**src/rtl/protocore_pkg.sv**
```systemverilog
// Shared ProtoCore register-file constants and data/address types.
package protocore_pkg;

    localparam int unsigned REG_DATA_W = 8;
    localparam int unsigned REG_ADDR_W = 4;
    localparam int unsigned REG_DEPTH  = 16;

    typedef logic [REG_ADDR_W-1:0] reg_addr_t;
    typedef logic [REG_DATA_W-1:0] reg_data_t;

endpackage

```
**src/rtl/reg_file.sv**
```systemverilog
// ProtoCore general-purpose register file: two combinational read ports,
// one synchronous write port, asynchronous active-high clear.
module reg_file
    import protocore_pkg::*;
#(
    parameter int unsigned DATA_W = REG_DATA_W,
    parameter int unsigned ADDR_W = REG_ADDR_W,
    parameter int unsigned DEPTH  = REG_DEPTH
) (
    input  logic              clk,
    input  logic              rst,
    input  logic [ADDR_W-1:0] ra,
    input  logic [ADDR_W-1:0] rb,
    input  logic [ADDR_W-1:0] wa,
    input  logic [DATA_W-1:0] wd,
    input  logic              we,
    output logic [DATA_W-1:0] read_a,
    output logic [DATA_W-1:0] read_b
);

    // Every address must map to a register, so no range check on the ports.
    if (DEPTH != (32'd1 << ADDR_W)) begin : g_depth_check
        $error("reg_file: DEPTH must equal 2**ADDR_W");
    end

    logic [DATA_W-1:0] mem [DEPTH];

    // Reset dominates any write in the same cycle; r0 is an ordinary register.
    always_ff @(posedge clk or posedge rst) begin
        if (rst) begin
            for (int unsigned i = 0; i < DEPTH; i++) begin
                mem[i] <= '0;
            end
        end else if (we) begin
            mem[wa] <= wd;
        end
    end

    // No write-through: a read of wa shows the old value until the edge.
    assign read_a = mem[ra];
    assign read_b = mem[rb];

    // A committed write must be visible on the following cycle.
    a_write_lands: assert property (
        @(posedge clk) disable iff (rst)
        we |=> (mem[$past(wa)] == $past(wd))
    );

endmodule

```
**config.mk**
```make
export PLATFORM = ihp-sg13g2
export DESIGN_NAME = reg_file
export DESIGN_NICKNAME = d
export VERILOG_FILES = /design/src/rtl/protocore_pkg.sv /design/src/rtl/reg_file.sv
export SDC_FILE = /design/constraint.sdc
export NUM_CORES = 1
export LEC_CHECK = 0
export BUFFER_PORTS_ARGS = -buffer_cell sg13g2_buf_4
export CAP_MARGIN = 10
export CORE_MARGIN = 22
export CORE_UTILIZATION = 50
export CTS_BUF_LIST = sg13g2_buf_4 sg13g2_buf_8
export CTS_CLUSTER_SIZE = 6
export DETAILED_ROUTE_END_ITERATION = 6
export PLACE_DENSITY = 0.69
export SYNTH_ARGS = -nofsm -noshare
export SYNTH_HDL_FRONTEND = slang
export SYNTH_SLANG_ARGS = --single-unit
```
**constraint.sdc**
```tcl
create_clock -name clk -period 6.7 [get_ports clk]
set_input_delay 0.335 -clock clk [delete_from_list [all_inputs] [get_ports clk]]
set_output_delay 0.335 -clock clk [all_outputs]
set_load 0.01 [all_outputs]
```
==> results of run 1 <==
[power by group through the flow]
stage	sequential (mW)	clock [mW]	combinational, mW
after detailed placement	1.36	0	0.323
after floorplan	1.33	0	0.253
after global routing	1.36	0.828	0.346
after global placement	1.35	0	0.319
final	1.35	0.788	0.324
after CTS	1.35	0.788	0.326
[stage by stage]
step | total power, mW | utilization (%) | hold slack, ps | cells
after floorplan | 1.58 | - | 308 | 457
after global placement | 1.67 | 52.1 | 320 | 491
after detailed placement | 1.68 | 52.1 | 323 | 491
after CTS | 2.46 | 56.8 | 223 | 540
after global routing | 2.54 | 56.8 | 213 | 540
final | 2.46 | 56.8 | 239 | 540
[layout make-up]
| type | instances | area (um^2) | area share, % |
|---|---|---|---|
| clock buffers | 49 | 1160 | 8.32 |
| inverters | 1 | 5.44 | 0.0392 |
| flip-flops and latches | 128 | 6270 | 45.1 |
| multi-input cells | 271 | 5530 | 39.8 |
| repair buffers | 91 | 936 | 6.74 |
[cell usage in the layout (no fill, tap or decap)]
| master | instances |
|---|---|
| dfrbpq_1 | 128 |
| nand2b_1 | 3 |
| nor2b_1 | 4 |
| mux4_1 | 64 |
| nor2_1 | 11 |
| inv_1 | 1 |
| nor4_1 | 1 |
| nor3_2 | 3 |
| mux2_1 | 120 |
| nor3_1 | 3 |
| buf_4 | 38 |
| nand2_1 | 17 |
| a22oi_1 | 32 |
| buf_8 | 49 |
| nand3_1 | 1 |
| nand3b_1 | 2 |
| mux2_2 | 8 |
| buf_1 | 53 |
| and2_1 | 2 |
[metal layers]
metal / up-vias / global-route usage [%]
Metal5: - / 0
Metal2: 2067 / 17.7
Metal1: 2088 / -
Metal3: 62 / 14.4
Metal4: 0 / 0.0857
[kinds of logic (layout without fill, tap and decap cells)]
family	after synthesis	in the layout	share of synthesized area, %
buf+inv	58	141	5.88
flops	128	128	50.0
mux	192	192	38.1
simple gates	47	47	3.24
compound gates	32	32	2.77
[final timing paths]
kind                            cells past startpoint         to  slack [ps]  startpoint
worst max-delay path                                8  read_a[5]        4520       ra[0]
worst min-delay path                                2    mem[21]         240       wd[5]
worst max register to register                      1    mem[26]        6240     mem[26]
worst min register to register                      1    mem[98]         330     mem[98]
max in group asynchronous                           7     mem[8]        5120         rst
min in group asynchronous                           2     mem[6]         340         rst
==> impl_metrics.env, run 1 <==
export IMPL_status="finished with violations"
export IMPL_violations="fanout limit"
export IMPL_p_switching_mw=0.453
export IMPL_place_congestion=0.518
export IMPL_top_register="mem"
export IMPL_rsz0062_at_grt="no"
export IMPL_crit_chain="buf_4 -> buf_1 -> buf_1 -> buf_1 -> mux4_1 -> a22oi_1 -> nand2_1 -> buf_4"
export IMPL_max_stage_delay_ps=330
export IMPL_die_w_um=202
export IMPL_crit_arrival_ps=1850
export IMPL_fill_cells=1160
export IMPL_slew_headroom_pct=50.5
export IMPL_port_buffers=38
export IMPL_synth_top_area_share_pct=50.0
export IMPL_cp_start_kind="primary input"
export IMPL_die_h_um=202
export IMPL_finalSetupTns_ps=0
export IMPL_htree_levels=5
export IMPL_sw_frac_of_total_pct=18.4
export IMPL_viasPerCell=7.81
export IMPL_top_layer_used="Metal4"
export IMPL_design_die_area_um2=40900
export IMPL_drv_cap=0
export IMPL_ir_drop_mv=1.94
export IMPL_cts_buffer_depth=3
export IMPL_netlist_instances=457
export IMPL_place_area_um2=12700
export IMPL_antenna_cells=0
export IMPL_synthDistinctLibCells=20
export IMPL_cp_max_fo=8
export IMPL_yosysMostFrequentCell="dfrbpq_1"
export IMPL_wire_per_inst_um=45.5
export IMPL_wl_metal2_um=11800
export IMPL_clk_latency_ps=300
export IMPL_wl_metal4_um=421
export IMPL_grt_pass1_wl_um=36400
export IMPL_drv_slew=0
export IMPL_drv_fanout=1
export IMPL_largest_reg_flops=128
export IMPL_hpwl_um=16900
export IMPL_clkTransAtPathRegs_ps=20
export IMPL_synth_seq_cells=128
export IMPL_dr_wl_metal3_um=12400
export IMPL_yosysWarnings=1
export IMPL_drtIter0Drc=213
export IMPL_pwr_share_seq_pct=54.8
export IMPL_grtUsageTotal_pct=7.97
export IMPL_cts_tree="done"
export IMPL_dp_worst_setup_slack_ps=4520
export IMPL_pwr_share_comb_pct=13.2
export IMPL_syn_num_nets=480
export IMPL_hold_viol_final=0
export IMPL_synthTopCellsByCount="dfrbpq_1 (128), mux2_1 (120), mux4_1 (64), a22oi_1 (32), buf_1 (22)"
export IMPL_ys_seq_area_share_pct=50.0
export IMPL_synth_flop_cell="dfrbpq_1"
export IMPL_finalWirelength_um=24500
export IMPL_ctsHoldBuffers=0
export IMPL_cts_root_buffer="buf_8"
export IMPL_antenna_found_initial=0
export IMPL_postRouteAntennaNets=0
export IMPL_cts_setup_buffers=0
export IMPL_cts_made_buffers=49
export IMPL_tightest_slew_ps=1240
export IMPL_first_global_vias=4628
export IMPL_drc=0
export IMPL_row_count=41
export IMPL_drive_gt1_share_pct=18.1
export IMPL_cpMostUsedCell="buf_1"
export IMPL_critical_path_buf_inv_count=5
export IMPL_fin_nets=565
export IMPL_ios=39
export IMPL_required_ps=6360
export IMPL_power_per_cell_area_nw_per_um2=177
export IMPL_n_tap_cell=0
export IMPL_fmax_mhz=458
export IMPL_cp_top_family="buffers and inverters"
export IMPL_period_share_pct=32.6
export IMPL_area_growth_pct=10.9
export IMPL_worstHoldPathType="in2reg"
export IMPL_vias=4217
export IMPL_netlist_area_um2=12500
export IMPL_leakage_nw=781
export IMPL_cts_sink_count=128
export IMPL_coreArea_um2=24500
export IMPL_cts_resized=0
export IMPL_cp_slowest_cell="buf_1"
export IMPL_firstDrtPassIters=4
export IMPL_p_int_mw=2.01
export IMPL_layout_setup_ws_ps=4520
export IMPL_fin_crit_ps=2180
export IMPL_synth_area_leaders="dfrbpq_1 (50%), mux4_1 (19%), mux2_1 (17%)"
export IMPL_worstSetupPathType="in2out"
export IMPL_grt_ovfl_total=0
export IMPL_pwr_share_clk_pct=32.0
export IMPL_initial_core_util_pct=51.2
export IMPL_reg_top3="mem x128"
export IMPL_synth_largest_area_cell="dfrbpq_1"
export IMPL_skew_ps=0
export IMPL_setup_violations=0
export IMPL_final_cell_area_um2=13900
export IMPL_end_kind="output port"
export IMPL_grt_max_degree=17
export IMPL_syn_avg_cell_area_um2=27.4
Power figures use the tool's default switching activity.
==> run 2: changes to the inputs <==
clock period = 2.1 ns   (was 6.7 ns; I/O delays follow)
==> run 2 against run 1 <==
  * The run still ends with fanout limit unresolved
  * Clock power rose to 3.2 times the previous value
  * Global-route usage up 0.34 points
  * Critical path depth down 1
  * Critical endpoint is now read_a[3]
==> impl_metrics.env, run 2 (synthesis results as in run 1) <==
export IMPL_status="finished with violations"
export IMPL_violations="fanout limit"
export IMPL_drive_gt1_share_pct=19.2
export IMPL_grt_pass1_wl_um=38000
export IMPL_die_h_um=202
export IMPL_port_buffers=38
export IMPL_fin_crit_ps=1380
export IMPL_skew_ps=0
export IMPL_row_count=41
export IMPL_finish_utilization_pct=57.9
export IMPL_clk_latency_ps=300
export IMPL_postRouteAntennaNets=0
export IMPL_antenna_found_initial=0
export IMPL_antenna_cells=0
export IMPL_hpwl_um=17300
export IMPL_firstDrtPassIters=4
export IMPL_initial_core_util_pct=51.2
export IMPL_hold_viol_final=0
export IMPL_n_tap_cell=0
export IMPL_grt_ovfl_total=0
export IMPL_area_growth_pct=13.0
export IMPL_layout_common_cells="dfrbpq_1 (128), mux2_1 (120), mux4_1 (64), buf_1 (64), buf_8 (49)"
export IMPL_power_per_cell_area_nw_per_um2=556
export IMPL_crit_arrival_ps=1280
export IMPL_wl_metal2_um=12000
export IMPL_rsz0062_at_grt="no"
export IMPL_worstHoldPathType="in2reg"
export IMPL_viasPerCell=7.65
export IMPL_dp_worst_setup_slack_ps=702
export IMPL_clkTransAtPathRegs_ps=20
export IMPL_cp_start_kind="primary input"
export IMPL_wire_per_inst_um=44.6
export IMPL_drc=0
export IMPL_end_kind="output port"
export IMPL_design_die_area_um2=40900
export IMPL_cts_root_buffer="buf_8"
export IMPL_drv_fanout=1
export IMPL_cts_resized=0
export IMPL_finalSetupTns_ps=0
export IMPL_ios=39
export IMPL_cts_sink_count=128
export IMPL_leakage_nw=765
export IMPL_finalWirelength_um=25300
export IMPL_cp_max_fo=8
export IMPL_drv_slew=0
export IMPL_drtIter0Drc=232
export IMPL_largest_reg_flops=128
export IMPL_first_global_vias=4785
export IMPL_htree_levels=5
export IMPL_top_register="mem"
export IMPL_place_congestion=0.517
export IMPL_cts_made_buffers=49
export IMPL_ctsHoldBuffers=5
export IMPL_timing_hold_ws_ps=27.0
export IMPL_reg_top3="mem x128"
export IMPL_cts_buffer_depth=3
export IMPL_layout_commonest_cell="dfrbpq_1"
export IMPL_worstSetupPathType="in2out"
export IMPL_wl_metal4_um=512
export IMPL_coreArea_um2=24500
export IMPL_ir_drop_mv=6.31
export IMPL_fmax_mhz=723
export IMPL_required_ps=2000
export IMPL_grtUsageTotal_pct=8.31
export IMPL_die_w_um=202
export IMPL_fin_nets=592
export IMPL_setup_violations=0
export IMPL_tightest_slew_ps=687
export IMPL_cts_setup_buffers=0
export IMPL_slew_headroom_pct=72.6
export IMPL_vias=4339
export IMPL_layout_setup_ws_ps=718
export IMPL_cts_tree="done"
export IMPL_dr_wl_metal3_um=12800
export IMPL_drv_cap=0
export IMPL_grt_max_degree=17
export IMPL_period_share_pct=65.8
## run 2: where the power goes
group	switching, mW	total (mW)	internal (mW)
Clock	0.818	2.52	1.70
Sequential	0.288	4.31	4.02
Combinational	0.358	1.05	0.696
## run 2: stage by stage
step	power (mW)	instances	area, um^2
4_1_cts	7.88	566	14200
5_1_grt	8.14	567	14200
3_5_place_dp	5.36	512	12900
6_report	7.88	567	14200
2_1_floorplan	5.02	457	12500
3_3_place_gp	5.32	512	12900
## run 2: worst max-delay path, stage by stage
cell,delay (ps)
buf_4,120
buf_1,360
buf_1,180
mux4_1,140
a22oi_1,110
nand2_1,140
buf_4,110
## run 2: routing by layer
metal | global-route usage, % | part of all wire [%]
Metal3 | 15.1 | 51
Metal4 | 0.161 | 2.0
Metal5 | 0 | 0.020
Metal2 | 18.2 | 47
## run 2: final timing paths
check | startpoint | endpoint | slack, ps | depth (start not counted)
min reg2reg | mem[98] | mem[98] | 330 | 1
min in group asynchronous | rst | mem[119] | 190 | 3
max reg2reg | mem[105] | mem[105] | 1640 | 1
max in group asynchronous | rst | mem[32] | 1350 | 5
max | ra[2] | read_a[3] | 720 | 7
min | wd[2] | mem[26] | 30 | 2
## run 2: final cells by class
class	instances	area [um^2]
Fill cell	1163	10300
Multi-Input combinational cell	271	5530
Timing Repair Buffer	118	1200
Sequential cell	128	6270
Inverter	1	7.26
Clock buffer	49	1160
